The PDK used here is ASAP7 with modified .lib files: the timing, capacitance and power values were changed, while the .lef, .gds and wire RC files are unchanged. All results below are for the modified .lib, and differ from what the original PDK gives.

$ cat src/rtl/mac_mgmt_pkg.sv
// Shared types and frame constants for the Clause 22 MDIO management master.
package mac_mgmt_pkg;

    typedef enum logic [1:0] {
        IDLE  = 2'd0,
        SHIFT = 2'd1,
        DONE  = 2'd2
    } mdio_state_t;

    localparam logic [1:0] MDIO_OP_WRITE = 2'b01;
    localparam logic [1:0] MDIO_OP_READ  = 2'b10;
    localparam logic [1:0] MDIO_ST       = 2'b01;
    localparam int         MDIO_HDR_BITS = 32;

    // On a read the PHY owns the line from the turnaround onwards.
    function automatic logic mdio_bit_driven(input logic       is_read,
                                             input logic [6:0] idx,
                                             input logic [6:0] ta_idx);
        return !(is_read && (idx >= ta_idx));
    endfunction

endpackage

$ cat src/rtl/mdc_tick_gen.sv
// MDC clock-enable divider: counts MDC_DIV clk cycles per half-period and
// flags the edges where MDC is about to rise or fall.
module mdc_tick_gen #(
    parameter int MDC_DIV = 10
) (
    input  logic clk,
    input  logic rst_n_in,
    input  logic run,
    output logic fall_tick,
    output logic rise_tick,
    output logic mdc
);

    localparam int                CNT_W   = $clog2(MDC_DIV);
    localparam logic [CNT_W-1:0]  CNT_MAX = CNT_W'(MDC_DIV - 1);

    logic [CNT_W-1:0] cnt_q;
    logic             mdc_q;
    logic             half_end;

    assign half_end  = run && (cnt_q == CNT_MAX);
    assign rise_tick = half_end && !mdc_q;
    assign fall_tick = half_end && mdc_q;
    assign mdc       = mdc_q;

    // Dropping run parks the phase low so a frame never starts mid-pulse.
    always_ff @(posedge clk or negedge rst_n_in) begin
        if (!rst_n_in) begin
            cnt_q <= '0;
            mdc_q <= 1'b0;
        end else if (!run) begin
            cnt_q <= '0;
            mdc_q <= 1'b0;
        end else if (half_end) begin
            cnt_q <= '0;
            mdc_q <= ~mdc_q;
        end else begin
            cnt_q <= cnt_q + 1'b1;
        end
    end

endmodule

$ cat src/rtl/mdio_master.sv
// Clause 22 MDIO master: one register read or write per request, serialised
// MSB first on a tri-state MDIO pin with MDC derived from a clock enable.
module mdio_master
    import mac_mgmt_pkg::*;
#(
    parameter int MDC_DIV      = 10,
    parameter int PREAMBLE_LEN = 32
) (
    input  logic        clk,
    input  logic        rst_n_in,
    input  logic        req_valid,
    output logic        req_ready,
    input  logic        req_write,
    input  logic [4:0]  req_phy_addr,
    input  logic [4:0]  req_reg_addr,
    input  logic [15:0] req_wdata,
    output logic        rsp_valid,
    output logic [15:0] rsp_rdata,
    output logic        mdc,
    output logic        mdio_o,
    output logic        mdio_oe,
    input  logic        mdio_i
);

    localparam int         FRAME_BITS = PREAMBLE_LEN + MDIO_HDR_BITS;
    localparam logic [6:0] LAST_IDX   = 7'(FRAME_BITS - 1);
    localparam logic [6:0] TA_IDX     = 7'(PREAMBLE_LEN + 14);
    localparam logic [6:0] DATA_IDX   = 7'(PREAMBLE_LEN + 16);

    mdio_state_t           state_q;
    logic [FRAME_BITS-1:0] shift_q;
    logic [FRAME_BITS-1:0] frame_d;
    logic [6:0]            bit_cnt_q;
    logic                  is_read_q;
    logic                  run_q;
    logic                  req_ready_q;
    logic                  rsp_valid_q;
    logic [15:0]           rdata_q;
    logic                  mdio_o_q;
    logic                  mdio_oe_q;
    logic                  fall_tick;
    logic                  rise_tick;

    mdc_tick_gen #(
        .MDC_DIV(MDC_DIV)
    ) u_tick (
        .clk      (clk),
        .rst_n_in (rst_n_in),
        .run      (run_q),
        .fall_tick(fall_tick),
        .rise_tick(rise_tick),
        .mdc      (mdc)
    );

    // Preamble bits stay at the all-ones default; read TA/data slots are
    // placeholders since the line is released there.
    always_comb begin
        frame_d = '1;
        frame_d[MDIO_HDR_BITS-1:0] = {MDIO_ST,
                                      req_write ? MDIO_OP_WRITE : MDIO_OP_READ,
                                      req_phy_addr,
                                      req_reg_addr,
                                      req_write ? 2'b10 : 2'b11,
                                      req_write ? req_wdata : 16'hFFFF};
    end

    always_ff @(posedge clk or negedge rst_n_in) begin
        if (!rst_n_in) begin
            state_q     <= IDLE;
            shift_q     <= '0;
            bit_cnt_q   <= '0;
            is_read_q   <= 1'b0;
            run_q       <= 1'b0;
            req_ready_q <= 1'b1;
            rsp_valid_q <= 1'b0;
            rdata_q     <= '0;
            mdio_o_q    <= 1'b1;
            mdio_oe_q   <= 1'b0;
        end else begin
            unique case (state_q)
                IDLE: begin
                    if (req_valid && req_ready_q) begin
                        shift_q     <= frame_d;
                        is_read_q   <= !req_write;
                        bit_cnt_q   <= '0;
                        rdata_q     <= '0;
                        req_ready_q <= 1'b0;
                        state_q     <= SHIFT;
                    end
                end

                SHIFT: begin
                    if (!run_q) begin
                        // First SHIFT cycle: present bit 0 and start the divider.
                        run_q     <= 1'b1;
                        mdio_o_q  <= shift_q[FRAME_BITS-1];
                        mdio_oe_q <= mdio_bit_driven(is_read_q, 7'd0, TA_IDX);
                        shift_q   <= shift_q << 1;
                    end else begin
                        if (rise_tick && is_read_q && (bit_cnt_q >= DATA_IDX)) begin
                            rdata_q <= {rdata_q[14:0], mdio_i};
                        end
                        if (fall_tick) begin
                            if (bit_cnt_q == LAST_IDX) begin
                                run_q       <= 1'b0;
                                mdio_o_q    <= 1'b1;
                                mdio_oe_q   <= 1'b0;
                                rsp_valid_q <= 1'b1;
                                state_q     <= DONE;
                            end else begin
                                bit_cnt_q <= bit_cnt_q + 7'd1;
                                mdio_o_q  <= shift_q[FRAME_BITS-1];
                                mdio_oe_q <= mdio_bit_driven(is_read_q, bit_cnt_q + 7'd1, TA_IDX);
                                shift_q   <= shift_q << 1;
                            end
                        end
                    end
                end

                DONE: begin
                    rsp_valid_q <= 1'b0;
                    req_ready_q <= 1'b1;
                    state_q     <= IDLE;
                end

                default: begin
                    state_q <= IDLE;
                end
            endcase
        end
    end

    assign req_ready = req_ready_q;
    assign rsp_valid = rsp_valid_q;
    assign rsp_rdata = rdata_q;
    assign mdio_o    = mdio_o_q;
    assign mdio_oe   = mdio_oe_q;

endmodule

$ cat config.mk
export PLATFORM = asap7
export DESIGN_NAME = mdio_master
export DESIGN_NICKNAME = d
export VERILOG_FILES = /design/src/rtl/mac_mgmt_pkg.sv /design/src/rtl/mdc_tick_gen.sv /design/src/rtl/mdio_master.sv
export SDC_FILE = /design/constraint.sdc
export NUM_CORES = 1
export LEC_CHECK = 0
export ABC_AREA = 1
export BUFFER_PORTS_ARGS = -buffer_cell BUFx4_ASAP7_75t_R
export CAP_MARGIN = 20
export CORE_MARGIN = 0.5
export CORE_UTILIZATION = 60
export CORNER = TC
export CTS_BUF_LIST = BUFx8_ASAP7_75t_R
export DETAILED_ROUTE_END_ITERATION = 6
export PLACE_DENSITY = 0.82
export SLEW_MARGIN = 10
export SYNTH_ARGS = -nofsm -noshare
export SYNTH_HDL_FRONTEND = slang
export SYNTH_SLANG_ARGS = --single-unit
export TC_NLDM_LIB_FILES = /design/modified/asap7sc7p5t_AO_RVT_TT_nldm_211120.lib /design/modified/asap7sc7p5t_INVBUF_RVT_TT_nldm_220122.lib /design/modified/asap7sc7p5t_OA_RVT_TT_nldm_211120.lib /design/modified/asap7sc7p5t_SIMPLE_RVT_TT_nldm_211120.lib /design/modified/asap7sc7p5t_SEQ_RVT_TT_nldm_220123.lib
$ cat constraint.sdc
# times in ps, capacitances in fF
create_clock -name clk -period 230 [get_ports clk]
set_clock_uncertainty 20 [all_clocks]
set_input_delay 69 -clock clk [delete_from_list [all_inputs] [get_ports clk]]
set_output_delay 69 -clock clk [all_outputs]
set_load 5 [all_outputs]
$ cat asap7_excerpts/config.mk
# Some lines of asap7/config.mk
# A value set with ?= is a default, which the design's own settings replace.
export DONT_USE_CELLS          = *x1p*_ASAP7* *xp*_ASAP7*
export DONT_USE_CELLS          += SDF* ICG*
export IO_PLACER_H             ?= M4
export IO_PLACER_V             ?= M5
export PLACE_DENSITY ?= 0.60
export MIN_ROUTING_LAYER       ?= M2
export MIN_CLK_ROUTING_LAYER   ?= M4
export MAX_ROUTING_LAYER       ?= M7
$ cat asap7_excerpts/tech.lef
# Some lines of asap7/lef/asap7_tech_1x_201209.lef
LAYER M1
  TYPE ROUTING ;
  DIRECTION VERTICAL ;
  PITCH 0.036 ;
  WIDTH 0.018 ;
END M1
LAYER M2
  TYPE ROUTING ;
  DIRECTION HORIZONTAL ;
  WIDTH 0.018 ;
  PITCH 0.045 0.036 ;
END M2
LAYER M3
  TYPE ROUTING ;
  DIRECTION VERTICAL ;
  PITCH 0.036 ;
  WIDTH 0.018 ;
END M3
LAYER M4
  TYPE ROUTING ;
  DIRECTION HORIZONTAL ;
  PITCH 0.048 ;
  WIDTH 0.024 ;
END M4
LAYER M5
  TYPE ROUTING ;
  DIRECTION VERTICAL ;
  PITCH 0.048 ;
  WIDTH 0.024 ;
END M5
LAYER M6
  TYPE ROUTING ;
  DIRECTION HORIZONTAL ;
  PITCH 0.064 ;
  WIDTH 0.032 ;
END M6
LAYER M7
  TYPE ROUTING ;
  DIRECTION VERTICAL ;
  PITCH 0.064 ;
  WIDTH 0.032 ;
  TYPE ROUTING ;
  DIRECTION VERTICAL ;
END M7
# Some lines of asap7/lef/asap7sc7p5t_28_R_1x_220121a.lef
SITE asap7sc7p5t
  CLASS CORE ;
  SIZE 0.054 BY 0.270 ;
END asap7sc7p5t
$ cat asap7_excerpts/setRC.tcl
# Some lines of asap7/setRC.tcl
# Resistance in kohm and capacitance in fF, per um of wire. Final timing uses extracted values instead.
set_layer_rc -layer M2 -resistance 4.62311E-02 -capacitance 1.84542E-01
set_layer_rc -layer M3 -resistance 3.63251E-02 -capacitance 1.53955E-01
set_layer_rc -layer M4 -resistance 2.03083E-02 -capacitance 1.89434E-01
set_layer_rc -layer M5 -resistance 1.93005E-02 -capacitance 1.71593E-01
set_layer_rc -layer M6 -resistance 1.18619E-02 -capacitance 1.76146E-01
set_layer_rc -layer M7 -resistance 1.25311E-02 -capacitance 1.47030E-01
set_wire_rc -signal -resistance 3.23151E-02 -capacitance 1.73323E-01
set_wire_rc -clock -resistance 5.13971E-02 -capacitance 1.44549E-01
$ cat asap7_excerpts/modified/cells.lib
/* Modified .lib (not the original ASAP7 values) */
/* Excerpt of the modified library that the flow read. It holds, for a selection of cell families,
   the type with the most instances after synthesis of run 1. Some cells of the worst setup path
   after layout of run 1 are included. Delay tables are given for some arcs of that path, cut to the
   rows and columns near its slews and loads. Of an arc's conditions, only those that set its delay
   on the path are kept. The other tables are samples, cut to their first index points. All files
   have the units and conditions of the first. Everything else is left out. */
/* /design/modified/asap7sc7p5t_AO_RVT_TT_nldm_211120.lib (modified) */
library (asap7sc7p5t_AO_RVT_TT_nldm_211120) {
  delay_model : table_lookup;
  capacitive_load_unit (1,ff);
  leakage_power_unit : "1pW";
  time_unit : "1ps";
  voltage_unit : "1V";
  nom_voltage : 0.7;
  lu_table_template (delay_template_7x7_x1) {
    variable_1 : input_net_transition;
    variable_2 : total_output_net_capacitance;
  }
  power_lut_template (power_template_7x7_x1) {
    variable_1 : input_transition_time;
    variable_2 : total_output_net_capacitance;
  }
  cell (AO32x1_ASAP7_75t_R) {
    area : 0.11664;
    pin (Y) {
      direction : output;
      function : "(A1 * A2 * A3) + (B1 * B2)";
      timing () {
        related_pin : "B2";
        timing_sense : positive_unate;
        timing_type : combinational;
        when : "(A1 * A2 * !A3 * B1)";
        cell_fall (delay_template_7x7_x1) {
          index_1 ("20, 40, 80");
          index_2 ("0.72, 1.44");
          values ( \
            "24.2527, 26.772", \
            "29.1607, 31.662", \
            "36.8619, 39.4776" \
          );
        }
      }
    }
    pin (A1) {
      direction : input;
      capacitance : 0.366751;
      rise_capacitance : 0.363913;
      fall_capacitance : 0.366751;
    }
    pin (A2) {
      direction : input;
      capacitance : 0.304317;
      rise_capacitance : 0.304317;
      fall_capacitance : 0.301623;
    }
    pin (A3) {
      direction : input;
      capacitance : 0.339689;
      rise_capacitance : 0.339689;
      fall_capacitance : 0.336567;
    }
    pin (B1) {
      direction : input;
      capacitance : 0.323427;
      rise_capacitance : 0.323427;
      fall_capacitance : 0.323417;
    }
    pin (B2) {
      direction : input;
      capacitance : 0.292827;
      rise_capacitance : 0.292827;
      fall_capacitance : 0.288696;
    }
  }
  cell (AOI21x1_ASAP7_75t_R) {
    area : 0.11664;
    leakage_power () {
      value : 67.2883;
    }
    pin (Y) {
      direction : output;
      function : "(!A1 * !B) + (!A2 * !B)";
      internal_power () {
        related_pin : "B";
        when : "(!A1 * !A2)";
        rise_power (power_template_7x7_x1) {
          index_1 ("5, 10");
          index_2 ("0.36, 0.72, 1.44");
          values ( \
            "0.311998, 0.316853, 0.322777", \
            "0.304932, 0.31097, 0.316432" \
          );
        }
      }
    }
    pin (A1) {
      direction : input;
      capacitance : 0.81214;
      rise_capacitance : 0.802146;
      fall_capacitance : 0.81214;
    }
    pin (A2) {
      direction : input;
      capacitance : 0.703201;
      rise_capacitance : 0.703201;
      fall_capacitance : 0.702599;
    }
    pin (B) {
      direction : input;
      capacitance : 0.82809;
      rise_capacitance : 0.82809;
      fall_capacitance : 0.826652;
    }
  }
}
/* /design/modified/asap7sc7p5t_INVBUF_RVT_TT_nldm_220122.lib (modified) */
library (asap7sc7p5t_INVBUF_RVT_TT_nldm_211120) {
  lu_table_template (delay_template_7x7_x1) {
    variable_1 : input_net_transition;
    variable_2 : total_output_net_capacitance;
  }
  power_lut_template (power_template_7x7_x1) {
    variable_1 : input_transition_time;
    variable_2 : total_output_net_capacitance;
  }
  cell (BUFx2_ASAP7_75t_R) {
    area : 0.0729;
    leakage_power () {
      value : 83.2199;
    }
    pin (Y) {
      direction : output;
      function : "A";
    }
    pin (A) {
      direction : input;
      capacitance : 0.454137;
      rise_capacitance : 0.454137;
      fall_capacitance : 0.454095;
    }
  }
  cell (BUFx3_ASAP7_75t_R) {
    area : 0.08748;
    pin (Y) {
      direction : output;
      function : "A";
      timing () {
        related_pin : "A";
        timing_sense : positive_unate;
        timing_type : combinational;
        cell_rise (delay_template_7x7_x1) {
          index_1 ("5, 10, 20");
          index_2 ("11.52, 23.04, 46.08");
          values ( \
            "16.4121, 24.867, 41.6529", \
            "17.3836, 25.8325, 42.629", \
            "19.1187, 27.5706, 44.3689" \
          );
        }
      }
    }
    pin (A) {
      direction : input;
      capacitance : 0.535152;
      rise_capacitance : 0.535152;
      fall_capacitance : 0.535131;
    }
  }
  cell (INVx1_ASAP7_75t_R) {
    area : 0.04374;
    leakage_power () {
      value : 43.485;
    }
    pin (Y) {
      direction : output;
      function : "!A";
      timing () {
        related_pin : "A";
        timing_sense : negative_unate;
        timing_type : combinational;
        cell_rise (delay_template_7x7_x1) {
          index_1 ("5, 10");
          index_2 ("0.72, 1.44");
          values ( \
            "5.11129, 7.28253", \
            "6.43753, 8.59577" \
          );
        }
      }
      internal_power () {
        related_pin : "A";
        rise_power (power_template_7x7_x1) {
          index_1 ("5, 10");
          index_2 ("0.72, 1.44, 2.88");
          values ( \
            "0.149538, 0.153451, 0.156094", \
            "0.142972, 0.146663, 0.147793" \
          );
        }
      }
    }
    pin (A) {
      direction : input;
      capacitance : 0.52074;
      rise_capacitance : 0.52074;
      fall_capacitance : 0.520503;
    }
  }
}
/* /design/modified/asap7sc7p5t_OA_RVT_TT_nldm_211120.lib (modified) */
library (asap7sc7p5t_OA_RVT_TT_nldm_211120) {
  lu_table_template (delay_template_7x7_x1) {
    variable_1 : input_net_transition;
    variable_2 : total_output_net_capacitance;
  }
  cell (OA21x2_ASAP7_75t_R) {
    area : 0.10206;
    leakage_power () {
      value : 131.588;
    }
    pin (Y) {
      direction : output;
      function : "(A1 * B) + (A2 * B)";
      timing () {
        related_pin : "A1";
        timing_sense : positive_unate;
        timing_type : combinational;
        cell_rise (delay_template_7x7_x1) {
          index_1 ("5, 10");
          index_2 ("1.44, 2.88, 5.76");
          values ( \
            "22.0866, 25.9483, 32.6509", \
            "23.6792, 27.5382, 34.2325" \
          );
        }
      }
    }
    pin (A1) {
      direction : input;
      capacitance : 0.42156;
      rise_capacitance : 0.41583;
      fall_capacitance : 0.42156;
    }
    pin (A2) {
      direction : input;
      capacitance : 0.444517;
      rise_capacitance : 0.443782;
      fall_capacitance : 0.444517;
    }
    pin (B) {
      direction : input;
      capacitance : 0.435217;
      rise_capacitance : 0.435217;
      fall_capacitance : 0.429484;
    }
  }
}
/* /design/modified/asap7sc7p5t_SIMPLE_RVT_TT_nldm_211120.lib (modified) */
library (asap7sc7p5t_SIMPLE_RVT_TT_nldm_211120) {
  lu_table_template (delay_template_7x7_x1) {
    variable_1 : input_net_transition;
    variable_2 : total_output_net_capacitance;
  }
  cell (AND3x1_ASAP7_75t_R) {
    area : 0.08748;
    leakage_power () {
      value : 81.6156;
    }
    pin (Y) {
      direction : output;
      function : "(A * B * C)";
      timing () {
        related_pin : "A";
        timing_sense : positive_unate;
        timing_type : combinational;
        cell_rise (delay_template_7x7_x1) {
          index_1 ("5, 10, 20");
          index_2 ("0.72, 1.44, 2.88");
          values ( \
            "20.808, 24.4013, 30.5465", \
            "22.039, 25.6773, 31.7519", \
            "24.7618, 28.2955, 34.4299" \
          );
        }
      }
    }
    pin (A) {
      direction : input;
      capacitance : 0.513087;
      rise_capacitance : 0.512519;
      fall_capacitance : 0.513087;
    }
    pin (B) {
      direction : input;
      capacitance : 0.481123;
      rise_capacitance : 0.481123;
      fall_capacitance : 0.470758;
    }
    pin (C) {
      direction : input;
      capacitance : 0.480492;
      rise_capacitance : 0.480492;
      fall_capacitance : 0.469171;
    }
  }
  cell (NAND2x1_ASAP7_75t_R) {
    area : 0.08748;
    leakage_power () {
      value : 84.849;
    }
    pin (Y) {
      direction : output;
      function : "(!A) + (!B)";
      timing () {
        related_pin : "A";
        timing_sense : negative_unate;
        timing_type : combinational;
        cell_rise (delay_template_7x7_x1) {
          index_1 ("5, 10");
          index_2 ("0.72, 1.44, 2.88");
          values ( \
            "8.61299, 11.0733, 15.8719", \
            "10.0368, 12.5778, 17.3604" \
          );
        }
      }
    }
    pin (A) {
      direction : input;
      capacitance : 1.109;
      rise_capacitance : 1.109;
      fall_capacitance : 1.06845;
    }
    pin (B) {
      direction : input;
      capacitance : 1.10917;
      rise_capacitance : 1.1075;
      fall_capacitance : 1.10917;
    }
  }
  cell (NOR2x1_ASAP7_75t_R) {
    area : 0.08748;
    leakage_power () {
      value : 73.0359;
    }
    pin (Y) {
      direction : output;
      function : "(!A * !B)";
    }
    pin (A) {
      direction : input;
      capacitance : 0.89121;
      rise_capacitance : 0.857731;
      fall_capacitance : 0.89121;
    }
    pin (B) {
      direction : input;
      capacitance : 0.90529;
      rise_capacitance : 0.90529;
      fall_capacitance : 0.903092;
    }
  }
  cell (NOR2x2_ASAP7_75t_R) {
    area : 0.1458;
    pin (Y) {
      direction : output;
      function : "(!A * !B)";
      timing () {
        related_pin : "A";
        timing_sense : negative_unate;
        timing_type : combinational;
        cell_rise (delay_template_7x7_x1) {
          index_1 ("20, 40");
          index_2 ("1.44, 2.88");
          values ( \
            "12.3776, 15.3997", \
            "15.3286, 18.9564" \
          );
        }
      }
    }
    pin (A) {
      direction : input;
      capacitance : 1.7184;
      rise_capacitance : 1.65775;
      fall_capacitance : 1.7184;
    }
    pin (B) {
      direction : input;
      capacitance : 1.82524;
      rise_capacitance : 1.82524;
      fall_capacitance : 1.81873;
    }
  }
  cell (OR3x1_ASAP7_75t_R) {
    area : 0.08748;
    leakage_power () {
      value : 109.653;
    }
    pin (Y) {
      direction : output;
      function : "(A) + (B) + (C)";
      timing () {
        related_pin : "A";
        timing_sense : positive_unate;
        timing_type : combinational;
        cell_rise (delay_template_7x7_x1) {
          index_1 ("5, 10");
          index_2 ("0.72, 1.44");
          values ( \
            "8.7811, 10.8009", \
            "9.88706, 11.903" \
          );
        }
      }
    }
    pin (A) {
      direction : input;
      capacitance : 0.644745;
      rise_capacitance : 0.644745;
      fall_capacitance : 0.642459;
    }
    pin (B) {
      direction : input;
      capacitance : 0.602838;
      rise_capacitance : 0.5905;
      fall_capacitance : 0.602838;
    }
    pin (C) {
      direction : input;
      capacitance : 0.603149;
      rise_capacitance : 0.589661;
      fall_capacitance : 0.603149;
    }
  }
  cell (TIEHIx1_ASAP7_75t_R) {
    area : 0.04374;
    leakage_power () {
      value : 0.569941;
    }
    pin (H) {
      direction : output;
      function : "1";
    }
  }
  cell (XOR2x2_ASAP7_75t_R) {
    area : 0.16038;
    leakage_power () {
      value : 229.723;
    }
    pin (Y) {
      direction : output;
      function : "(A * !B) + (!A * B)";
      timing () {
        related_pin : "A";
        timing_sense : positive_unate;
        timing_type : combinational;
        when : "!B";
        cell_rise (delay_template_7x7_x1) {
          index_1 ("5, 10, 20");
          index_2 ("1.44, 2.88, 5.76");
          values ( \
            "13.4384, 15.7175, 19.6235", \
            "14.1422, 16.4197, 20.3257", \
            "15.4471, 17.714, 21.6063" \
          );
        }
      }
    }
    pin (A) {
      direction : input;
      capacitance : 0.948462;
      rise_capacitance : 0.864321;
      fall_capacitance : 0.948462;
    }
    pin (B) {
      direction : input;
      capacitance : 1.00119;
      rise_capacitance : 1.00119;
      fall_capacitance : 0.993267;
    }
  }
}
/* /design/modified/asap7sc7p5t_SEQ_RVT_TT_nldm_220123.lib (modified) */
library (asap7sc7p5t_SEQ_RVT_TT_nldm_220123) {
  lu_table_template (delay_template_7x7) {
    variable_1 : input_net_transition;
    variable_2 : total_output_net_capacitance;
  }
  power_lut_template (passive_power_template_7x1) {
    variable_1 : input_transition_time;
  }
  cell (DFFASRHQNx1_ASAP7_75t_R) {
    area : 0.37908;
    leakage_power () {
      value : 161.591;
    }
    pin (QN) {
      direction : output;
      function : "IQN";
      timing () {
        related_pin : "CLK";
        timing_sense : non_unate;
        timing_type : rising_edge;
        cell_fall (delay_template_7x7) {
          index_1 ("10, 20");
          index_2 ("2.88, 5.76");
          values ( \
            "37.92, 45.306", \
            "39.7684, 47.1557" \
          );
        }
      }
    }
    pin (CLK) {
      direction : input;
      capacitance : 0.486044;
      rise_capacitance : 0.486044;
      fall_capacitance : 0.484151;
      internal_power () {
        when : "(!D * !RESETN * !SETN * !QN)";
        rise_power (passive_power_template_7x1) {
          index_1 ("5, 10");
          values ( \
            "0.491306, 0.485959" \
          );
        }
      }
    }
    pin (D) {
      direction : input;
      capacitance : 0.589763;
      rise_capacitance : 0.589763;
      fall_capacitance : 0.586693;
    }
    pin (RESETN) {
      direction : input;
      capacitance : 0.776779;
      rise_capacitance : 0.776779;
      fall_capacitance : 0.77419;
    }
    pin (SETN) {
      direction : input;
      capacitance : 1.13342;
      rise_capacitance : 1.1311;
      fall_capacitance : 1.13342;
    }
    ff (IQN,IQNN) {
      clear : "!SETN";
      clocked_on : "CLK";
      next_state : "!D";
      preset : "!RESETN";
    }
  }
}
(results with the modified .lib)
# After elaboration in Yosys (flattened, before gate mapping)
# Cells that the tools add are included.
# totals
reg_bits	100
input_bits	31
output_inout_bits	21
elab_cells	94
# op_classes
addsub	2
n_lt_le_gt_ge	2
eq_ne	14
muxes	41
bitwise	1
n_reduce_logical	22
# op_table
cell	count
64-bit two-way mux	4
64-bit case mux with 2 select lines	1
16-bit two-way mux	4
16-bit case mux with 2 select lines	1
7-bit two-way mux	4
1-bit two-way mux	16
4-bit AND reduction	4
7-bit by 6-bit greater-or-equal comparator with 1-bit output (second input constant)	2
7-bit case mux with 2 select lines	1
2-bit != test (second input constant)	6
2-bit two-way mux	5
4-bit two-way mux	2
7-bit by 1-bit adder with 7-bit output (second input constant)	1
7-bit by 6-bit equality test with 1-bit output (second input constant)	1
1-bit logical AND	7
3-bit != test (second input constant)	2
2-bit AND reduction	3
2-bit nonzero test	3
5-bit AND reduction	1
4-bit by 1-bit adder with 4-bit output (second input constant)	1
4-bit equality test (second input constant)	1
2-bit by 1-bit != test with 1-bit output (second input constant)	2
1-bit case mux with 2 select lines	2
2-bit case mux with 2 select lines	1
other kinds (5)	7

# Longest topological paths before layout
# Gate-level depths: netlist of run 1.
# logic_depth
word_depth	8
ltp_mapped	11

# Modules after synthesis
# From an unflattened synthesis of run 1, not the netlist that was laid out.
# unflattened
hier_cells	638
area_unflattened_um2	86.095
# modules_own_cells
module	instances	cells_per_inst	area_per_inst_um2	seq_area_each_um2
mdio_master	1	608	81.925	36.013
mdc_tick_gen	1	30	4.170	1.895

# Worst setup path before layout of run 1
# No wires, ideal clock.
# synth_path
kind	in2reg
startpoint	input port req_valid
endpoint	register rdata_q[12] (netlist: rsp_rdata[12])
setup_time_ps	9.9
t_arrival_ps	167.2
required_ps	200.1
setup_slack_ps	32.9
path_stages	6
n_path_buf	2
path_cell_list	AND4x1 > AOI21x1 > BUFx2 > NOR2x1 > AO21x1 > BUFx2
# synth_between
elab_chain_len	3
# synth_rtl
item	line	rtl
from (decl)	mdio_master.sv:11	input logic req_valid,
1-bit logical AND	mdio_master.sv:82	if (req_valid && req_ready_q) begin
2-bit != test (no source line)	n/a	
4-bit AND reduction (no source line)	n/a	
to (signal assigned)	mdio_master.sv:101	rdata_q <= {rdata_q[14:0], mdio_i};
to (decl)	mdio_master.sv:38	logic [15:0] rdata_q;
# No other way between the ends.
# A chain may end at the register's enable or synchronous reset.

# Worst setup path after layout of run 1
# layout_path
startpoint	register state_q[0]
endpoint	register shift_q[12]
# layout_between
elab_chain_len	3
# layout_rtl
item	line	rtl
from (decl)	mdio_master.sv:30	mdio_state_t state_q;
from (signal assigned)	mdio_master.sv:69	state_q <= IDLE;
from (signal assigned)	mdio_master.sv:88	state_q <= SHIFT;
from (signal assigned)	mdio_master.sv:109	state_q <= DONE;
2-bit by 1-bit equality test with 1-bit output or 2-bit zero test (tied branches)	mdio_master.sv:80	unique case (state_q)
3-bit != test (no source line), or another cell as far along	n/a	
4-bit AND reduction (no source line)	n/a	
to (signal assigned)	mdio_master.sv:83	shift_q <= frame_d;
to (signal assigned)	mdio_master.sv:98	shift_q <= shift_q << 1;
to (signal assigned)	mdio_master.sv:114	shift_q <= shift_q << 1;
to (decl)	mdio_master.sv:31	logic [FRAME_BITS-1:0] shift_q;
# Parallel ways exist; a longest one is shown, timed or not.

# The excerpt's cells in the synthesized netlist of run 1
# synth_cells_by_type
cell_type	count	area_um2
AOI21x1	155	18.079
INVx1	120	5.249
DFFASRHQNx1	100	37.908
BUFx2	47	3.426
NOR2x1	40	3.499
AND3x1	39	3.412
OR3x1	22	1.925
AO32x1	15	1.750
OA21x2	8	0.816
NOR2x2	7	1.021
BUFx3	4	0.350
NAND2x1	4	0.350
XOR2x2	3	0.481
TIEHIx1	1	0.044
other types (16)	71	7.203
all cells	636	85.512

# Cell delays on the worst setup path of the routed design of run 1
# Loads are pin plus wire capacitance. Wire resistance can move a delay away from a plain table lookup.
# layout_launch
kind	reg2reg
launch_clk_at_ps	28.6
# layout_path_arcs
cell_type	arc	edge_in_out	input_wire_delay_ps	input_transition_ps	load_fF	arc_delay_ps
DFFASRHQNx1	CLK->QN	rise->fall	0.0	10.2	5.28	43.8
NOR2x2	A->Y	fall->rise	0.4	30.9	1.63	14.4
BUFx3	A->Y	rise->rise	0.1	13.9	25.86	25.1
NOR2x1	B->Y	rise->fall	3.3	49.5	8.14	42.2
AO32x1	B2->Y	fall->fall	4.0	64.0	1.21	35.5
AOI21x1	A2->Y	fall->rise	0.2	11.7	0.68	8.7
# layout_capture
t_arrival_ps	206.2
required_ps	228.9
setup_slack_ps	22.7

(results with the modified .lib)
==> results of run 1 <==
## registers in the layout, indices dropped and copies added (netlist names)
register	flops
bit_cnt_q	7
is_read_q	1
mdio_o	1
mdio_oe	1
req_ready	1
rsp_rdata	16
rsp_valid	1
run_q	1
shift_q	64
state_q	2
u_tick.cnt_q	4
u_tick.mdc	1
## Yosys cell counts, drive strengths merged
| cell type | count | area share, % |
|---|---|---|
| AO21 | 32 | 3.3 |
| OR4 | 1 | 0.12 |
| NOR2 | 47 | 5.3 |
| INV | 132 | 7.0 |
| AOI21 | 155 | 21 |
| OAI21 | 1 | 0.14 |
| AND4 | 1 | 0.12 |
| NAND3 | 2 | 0.53 |
| BUF | 66 | 6.7 |
| XNOR2 | 1 | 0.19 |
| NAND2 | 5 | 0.58 |
| AO32 | 15 | 2.0 |
| NOR3 | 1 | 0.19 |
| AND3 | 39 | 4.0 |
| AND2 | 2 | 0.20 |
| AOI22 | 1 | 0.17 |
| TIEHI | 1 | 0.051 |
| XOR2 | 3 | 0.56 |
| OR3 | 23 | 2.4 |
| OA21 | 8 | 0.95 |
| DFFASRHQN | 100 | 44 |
## critical path: stages, from the launching register on
cell and delay [ps]:
DFFASRHQNx1 44, NOR2x2 14, BUFx3 25, NOR2x1 42, AO32x1 35, AOI21x1 9
## through the flow
stage	instances	hold slack (ps)	worst slack, ps
2_1_floorplan	735	15.8	32.9
3_3_place_gp	829	16.7	20.5
3_5_place_dp	829	17.3	18.1
4_1_cts	845	17.2	24.6
5_1_grt	845	18.7	16.5
6_report	845	17.1	22.7
## power breakdown
group | internal [W] | switching, W | total, W | leakage [nW]
Combinational | 0.000508 | 0.000393 | 0.000901 | 31.1
Clock | 0.000216 | 0.000177 | 0.000393 | 1.75
Sequential | 0.00140 | 0.000114 | 0.00152 | 10.2
Total | 0.00213 | 0.000684 | 0.00281 | 43.0
## cell families after synthesis
group | Yosys count
other cells | 1
xor+xnor | 4
flops | 100
buf+inv | 198
compound gates | 212
simple gates | 121
## routing by layer
layer | up-vias | routed length [um]
M2 | 3153 | 481
M4 | 53 | 121
M7 | - | 0
M6 | 0 | 0
M1 | 2155 | -
M3 | 316 | 746
M5 | 0 | 31
## final timing paths
path	start	end	slack [ps]	cells past startpoint
max reg2reg	state_q[0]	shift_q[12]	23	5
min	shift_q[21]	shift_q[21]	17	3
min in group asynchronous	rst_n_in	shift_q[29]	35	1
max in group asynchronous	rst_n_in	rsp_rdata[1]	114	2
max	state_q[0]	shift_q[12]	23	5
min reg2reg	shift_q[21]	shift_q[21]	17	3
## final cells by class
cell class | instances | area (um2) | share of cell area [%]
timing repair buffer | 72 | 7.33 | 7.64
clock buffer | 9 | 1.57 | 1.64
inverter | 132 | 6.01 | 6.25
tap | 88 | 2.57 | 2.67
tie | 100 | 4.37 | 4.55
multi-input combinational | 337 | 35.8 | 37.3
sequential | 100 | 37.9 | 39.5
clock inverter | 7 | 0.496 | 0.516
==> metrics.yaml, run 1 <==
drt:
  num_vias: 5677
  ant_nets: 0
  dr.pass1.iters: 4
  drc: 0
  drt_iter0_markers: 173
  wl_um: 1380
  vias_per_cell: 6.72
  wire_per_inst_um: 1.63
finish:
  insertedDiodeCount: 0
  area_growth_pct: 12.3
  utilization_pct: 68.1
  final_area_um2: 96.1
  layout_common_cells: "AOI21x1 (155), INVx1 (120), DFFASRHQNx1 (100), TIEHIx1 (100), BUFx4 (51)"
  final_common_cell: "AOI21x1"
  nFillCells: 717
  layout-drive-gt1-share_pct: 16.4
  nNetsFinal: 783
synthesis:
  synth-seq-cells: 100
  synth_comb_area_leader: "compound AO/OA/AOI/OAI gates"
  ys_types: 30
  yosys.area_share.adder_pct: 0
  synth-simple-area-share_pct: 13.4
  yosysSeqAreaShare_pct: 44.3
  ys_warn_count: 1
  synth_compound_area_share_pct: 27.7
  syn_area_per_cell_um2: 0.134
  postSynthCellCount: 636
  yosys.area_share.xor_xnor_pct: 0.750
  netlist_area_um2: 85.5
timing:
  finalCritPeriodShare_pct: 90.1
  setup-tns-final_ps: 0
  min_period_ps: 207
  setup_viol: 0
  slew_violations: 0
  max_slew_margin_pct: 65.6
  max_clock_freq_mhz: 4820
  rsz0062_at_grt: "false"
  final_hold_viol_count: 0
  tightest_slew_ps: 110
setup_path:
  worstPathArrival_ps: 206
  cp_max_fo: 30
  cp-start-kind: "flip-flop"
  worstSetupEndpointType: "flip-flop"
  crit_type: "reg2reg"
  required_ps: 229
floorplan:
  die-height_um: 12.9
  core_area_um2: 141
  num_rows: 44
  die_area_um2: 167
  start_util_pct: 60.6
  io_pins: 52
  fp.dieW_um: 12.9
place:
  place_congestion: 0.528
  portBuffers: 51
  dpl_cell_area_um2: 94.0
  dp_hpwl_um: 956
clock_network:
  ctsResizeCount: 0
  cts_sinks: 100
  clock_latency_ps: 30
  cts.htree.levels: 3
  cts_tree: "done"
  root_buffer: "BUFx8"
  clkTransAtPathRegs_ps: 12
  cts_setup_buffers: 0
  clockBufferDepth: 2
  hold_buffers: 0
  cts_made_buffers: 9
grt:
  grt_max_degree: 53
  grt_pass1_vias: 5517
  m4_usage_pct: 3.18
  grt-ovfl-total: 0
  grtUsagem3_pct: 23.5
  busiest_layer: "M2"
  grt_pass1_wl_um: 2400
  grt_util_m2_pct: 24.6
  grt.total_usage_pct: 11.0
run:
  max-cap-violations: 0
power_and_ir_drop:
  leakagePower_nw: 43.0
  peakVddDrop_mv: 9.00
  power_density_nw_per_um2: 29300
  power_w: 0.00281
worst_hold_path:
  worst_hold_path_type: "reg2reg"
status:
  status: "finished clean"
Note: power is estimated with default switching activity, not from simulation.
==> inputs of run 2 (changes only) <==
==> constraint.sdc (replaced) <==
# times in ps, capacitances in fF
create_clock -name clk -period 230 [get_ports clk]
set_clock_uncertainty 20 [all_clocks]
set_input_delay 0 -clock clk [delete_from_list [all_inputs] [get_ports clk]]
set_output_delay 0 -clock clk [all_outputs]
set_load 5 [all_outputs]
(results with the modified .lib)
==> metrics.yaml, run 2 (synthesis results as in run 1) <==
grt:
  grt_max_degree: 65  # +23%
  grt.total_usage_pct: 11.7  # +0.70 points
  grt_pass1_vias: 5891  # +6.8%
  grt_pass1_wl_um: 2530  # +5.2%
  grt-ovfl-total: 0  # unchanged
power_and_ir_drop:
  power_frac_clock_pct: 13.9  # about the same
  p_int_w: 0.00215  # +1.2%
  swShare_pct: 24.4  # +0.038 points
  switching_power_w: 0.000694  # +1.4%
  power_density_nw_per_um2: 27900  # -4.7%
  seqPwrFrac_pct: 53.3  # -0.7 points
  peakVddDrop_mv: 7.86  # -13%
  power_frac_comb_pct: 32.8  # +0.8 points
  leakagePower_nw: 46.1  # +7.4%
setup_path:
  worst_path_max_delay_cell: "DFFASRHQNx1"
  cp-startpoint: "state_q[0]"
  r2r_cells: 7  # +2
  cp_slowest_stage_delay_ps: 48  # +4 ps
  required_ps: 229  # about the same
  crit_path_frequent_cell: "AOI21x1"
  cp_max_fo: 64  # +110%
  crit_type: "reg2reg"
  r2r-start: "state_q[0]"
  cp-start-kind: "flip-flop"
  worstSetupEndpointType: "flip-flop"
  r2r-end: "shift_q[22]"
  r2r_setup_slack_ps: 10  # -13 ps
  worstPathArrival_ps: 219  # +13 ps
  crit_chain: "NOR2x2, INVx2, AOI21x1, AOI21x1, BUFx6f, AOI21x1, AOI21x1"
  endpoint: "shift_q[22]"
timing:
  tightest_slew_ps: 204  # +94.3 ps
  max_slew_margin_pct: 36.2  # -29 points
  rsz0062_at_grt: "false"
  slew_violations: 0  # unchanged
  max_clock_freq_mhz: 4540  # -6.0%
  final_hold_viol_count: 0  # unchanged
  finalCritPeriodShare_pct: 95.9  # +5.7 points
  setup-tns-final_ps: 0  # unchanged
  setup_viol: 0  # unchanged
  min_period_ps: 220  # +13.1 ps
floorplan:
  start_util_pct: 60.6  # unchanged
  core_area_um2: 141  # unchanged
  fp.dieW_um: 12.9  # unchanged
  num_rows: 44  # unchanged
  die_area_um2: 167  # unchanged
  io_pins: 52  # unchanged
  die-height_um: 12.9  # unchanged
finish:
  regMostFlops: "shift_q"
  largest_register_ff_count: 64  # unchanged
  utilization_pct: 72.3  # +4.2 points
  layout-drive-gt1-share_pct: 24.5  # +8.1 points
  final_common_cell: "AOI21x1"
  nNetsFinal: 867  # +11%
  layout_common_cells: "AOI21x1 (155), INVx1 (122), DFFASRHQNx1 (100), TIEHIx1 (100), BUFx2 (92)"
  area_growth_pct: 19.3
  insertedDiodeCount: 0  # unchanged
clock_network:
  cts_setup_buffers: 0  # unchanged
  ctsResizeCount: 0  # unchanged
  root_buffer: "BUFx8"
  cts_sinks: 100  # unchanged
  cts_tree: "done"
  clock_latency_ps: 30  # about the same
  clockBufferDepth: 2  # unchanged
  cts_made_buffers: 9  # unchanged
  hold_buffers: 92  # +92
  clkTransAtPathRegs_ps: 10  # about the same
  cts.htree.levels: 3  # unchanged
drt:
  vias_per_cell: 6.59  # -1.9%
  m2_length_um: 500  # +4.0%
  wl_um: 1470  # +6.4%
  dr_wl_m4_um: 129  # +6.6%
  wire_per_inst_um: 1.58  # -3.2%
  drt_iter0_markers: 103  # -40%
  ant_nets: 0  # unchanged
  wl_m3_um: 795  # +6.6%
  dr.pass1.iters: 3  # -1
  top_layer: "M5"
  drc: 0  # unchanged
  num_vias: 6124  # +7.9%
worst_hold_path:
  worst_hold_path_type: "in2reg"
place:
  dp_hpwl_um: 915  # -4.3%
  portBuffers: 51  # unchanged
  place_congestion: 0.521  # -1.4%
status:
  status: "finished clean"
run:
  max-cap-violations: 0  # unchanged
run 2: cell types whose count changed in the layout (fill, tap and decap cells not counted), sizes merged:
cell	delta
BUF	+84
run 2: metal layers:
layer	track usage (%)	up-vias
M1	-	2323
M3	25.5	356
M6	0	0
M5	3.50	0
M7	0	-
M4	2.10	55
M2	25.6	3390
run 2: worst min-delay path by stage:
| stage | to | slack, ps | from | cells past startpoint |
|---|---|---|---|---|
| 6_report | shift_q[16] | 0.6 | req_write | 6 |
| 5_1_grt | shift_q[16] | 2 | req_write | 6 |
| 4_1_cts | shift_q[16] | 0.4 | req_write | 6 |
| 3_5_place_dp | shift_q[7] | -2 | rst_n_in | 1 |
| 3_3_place_gp | shift_q[8] | 2 | rst_n_in | 1 |
| 2_1_floorplan | mdio_o | -35 | rst_n_in | 0 |
run 2: worst max-delay path, delay by kind of cell (launching register included):
family | cells | cell delay, ps
buffers and inverters | 2 | 30
flip-flops | 1 | 48
AO/OA/AOI/OAI | 4 | 58
AND/OR/NAND/NOR | 1 | 18
run 2: layout make-up:
class | instances | area, um2
repair buffers | 156 | 13.3
flip-flops and latches | 100 | 37.9
well taps | 88 | 2.57
tie cells | 100 | 4.37
clock buffers | 9 | 1.57
clock inverters | 7 | 0.496
fillers | 705 | 39.1
multi-input cells | 337 | 35.8
inverters | 132 | 6.01
run 2: power by group through the flow:
| stage | combinational (W) | sequential [W] | clock (W) |
|---|---|---|---|
| after floorplan | 0.000825 | 0.00151 | 0 |
| after global placement | 0.000881 | 0.00153 | 0 |
| after detailed placement | 0.000902 | 0.00153 | 0 |
| after CTS | 0.000936 | 0.00152 | 0.000399 |
| after global routing | 0.000984 | 0.00153 | 0.000414 |
| final | 0.000934 | 0.00152 | 0.000395 |
run 2: through the flow:
step                instances  total power (W)  area, um2  hold WS [ps]  worst slack, ps
floorplan                 735          0.00234       89.8         -34.7             54.0
global placement          821          0.00241       93.2          2.00             26.6
detailed placement        821          0.00244       93.2         -1.70             23.8
CTS                       929          0.00285        102         0.426             23.4
global route              929          0.00293        102          1.86             11.7
finish                    929          0.00285        102         0.645             9.54
==> inputs of run 3 (changes only) <==
--- a/config.mk
+++ b/config.mk
@@ -9,11 +9,11 @@
 export BUFFER_PORTS_ARGS = -buffer_cell BUFx4_ASAP7_75t_R
 export CAP_MARGIN = 20
 export CORE_MARGIN = 0.5
-export CORE_UTILIZATION = 60
+export CORE_UTILIZATION = 50
 export CORNER = TC
 export CTS_BUF_LIST = BUFx8_ASAP7_75t_R
 export DETAILED_ROUTE_END_ITERATION = 6
-export PLACE_DENSITY = 0.82
+export PLACE_DENSITY = 0.7
 export SLEW_MARGIN = 10
 export SYNTH_ARGS = -nofsm -noshare
 export SYNTH_HDL_FRONTEND = slang
(results with the modified .lib)
==> metrics.yaml, run 3 (synthesis results as in run 1) <==
setup_path:
  cp-start-kind: "flip-flop"
  required_ps: 228  # about the same
  crit_type: "reg2reg"
  worstPathArrival_ps: 213  # -6 ps
  cp_max_fo: 30  # -53%
  worstSetupEndpointType: "flip-flop"
floorplan:
  die-height_um: 14.1  # +8.8%
  io_pins: 52  # unchanged
  die_area_um2: 198  # +18%
  num_rows: 48  # +9.1%
  start_util_pct: 50.7  # -9.9 points
  core_area_um2: 169  # +20%
  fp.dieW_um: 14.1  # +8.8%
clock_network:
  cts_sinks: 100  # unchanged
  cts_made_buffers: 9  # unchanged
  root_buffer: "BUFx8"
  clock_latency_ps: 30  # about the same
  hold_buffers: 91  # -1.1%
  cts_setup_buffers: 0  # unchanged
  ctsResizeCount: 0  # unchanged
  clockBufferDepth: 2  # unchanged
  clkTransAtPathRegs_ps: 12  # about the same
  cts.htree.levels: 3  # unchanged
  cts_tree: "done"
finish:
  final_common_cell: "AOI21x1"
  layout-drive-gt1-share_pct: 25.0  # +0.48 points
  largest_register_ff_count: 64  # unchanged
  final_area_um2: 103  # +0.76%
  layout_common_cells: "AOI21x1 (155), INVx1 (121), DFFASRHQNx1 (100), TIEHIx1 (100), BUFx2 (91)"
  insertedDiodeCount: 0  # unchanged
  area_growth_pct: 20.2
  nNetsFinal: 871  # +0.46%
  regMostFlops: "shift_q"
timing:
  fin_ws_ps: 14.9  # +5.37 ps
  max_clock_freq_mhz: 4650  # +2.5%
  slew_violations: 0  # unchanged
  setup-tns-final_ps: 0  # unchanged
  final_hold_viol_count: 0  # unchanged
  tightest_slew_ps: 166  # -38.5 ps
  setup_viol: 0  # unchanged
  rsz0062_at_grt: "false"
  finalCritPeriodShare_pct: 93.5  # -2.3 points
  min_period_ps: 215  # -5.37 ps
  max_slew_margin_pct: 48.2  # +12 points
power_and_ir_drop:
  leakagePower_nw: 47.1  # +2.1%
  peakVddDrop_mv: 7.81  # -0.57%
  power_density_nw_per_um2: 27900  # -0.19%
  power_w: 0.00286  # +0.56%
place:
  portBuffers: 51  # unchanged
  dpl_cell_area_um2: 94.0  # +0.78%
  dp_hpwl_um: 976  # +6.7%
  place_congestion: 0.514  # -1.4%
  place_ws_ps: 20.0  # -3.88 ps
drt:
  num_vias: 6059  # -1.1%
  dr_wl_m4_um: 117  # -9.3%
  wire_per_inst_um: 1.60  # +1.3%
  drc: 0  # unchanged
  wl_m3_um: 810  # +1.9%
  dr.pass1.iters: 4  # +1
  ant_nets: 0  # unchanged
  drt_iter0_markers: 190  # +84%
  wl_um: 1510  # +2.7%
  top_layer: "M5"
  m2_length_um: 549  # +9.8%
  vias_per_cell: 6.44  # -2.3%
worst_hold_path:
  worst_hold_path_type: "in2async"
grt:
  grt-ovfl-total: 0  # unchanged
  grt_max_degree: 65  # unchanged
  grt_pass1_wl_um: 2610  # +3.0%
  grt.total_usage_pct: 10.1  # -1.6 points
  grt_pass1_vias: 5881  # -0.17%
status:
  status: "finished clean"
run:
  max-cap-violations: 0  # unchanged
-- run 3: changes by cell type in the layout (fill, tap and decap cells not counted), sizes merged --
| cell | change |
|---|---|
| BUF | +4 |
-- run 3: power breakdown --
group	switching, W	total [W]	internal, W
Sequential	0.000112	0.00152	0.00140
Combinational	0.000402	0.000937	0.000534
Clock	0.000188	0.000410	0.000222
-- run 3: through the flow --
step / hold WS [ps] / util, % / instances
after floorplan: -34.7 / - / 735
after global placement: -0.775 / 55.7 / 834
after detailed placement: -0.628 / 55.7 / 834
after CTS: 1.54 / 60.9 / 941
after global routing: 3.41 / 60.9 / 941
final: 1.75 / 60.9 / 941
-- run 3: metal layers --
layer	vias to the layer above	GRT usage, %
M3	314	21.8
M2	3362	22.6
M7	-	0
M1	2331	-
M6	0	0
M4	52	2.39
M5	0	2.24
-- run 3: worst max-delay path: stages (launching register included) --
cell and delay (ps):
DFFASRHQNx1 50, NOR2x2 16, BUFx3 23, NOR2x1 43
AO32x1 33, BUFx2 10, AOI21x1 7
-- run 3: final timing paths --
| check | slack, ps | cells past startpoint | from | end |
|---|---|---|---|---|
| min in group clk | 4 | 6 | req_write | is_read_q |
| hold / removal | 2 | 6 | rst_n_in | shift_q[37] |
| setup reg to reg | 15 | 6 | state_q[0] | shift_q[5] |
| setup / recovery | 15 | 6 | state_q[0] | shift_q[5] |
| max in group asynchronous | 111 | 5 | rst_n_in | mdio_o |
| hold reg to reg | 17 | 3 | shift_q[37] | shift_q[37] |
-- run 3: cell type report --
type | count | area, um2
tie cells | 100 | 4.37
clock inverters | 7 | 0.612
multi-input cells | 337 | 35.8
well taps | 96 | 2.80
flip-flops and latches | 100 | 37.9
inverters | 132 | 6.01
clock buffers | 9 | 1.57
fillers | 866 | 65.9
repair buffers | 160 | 13.7
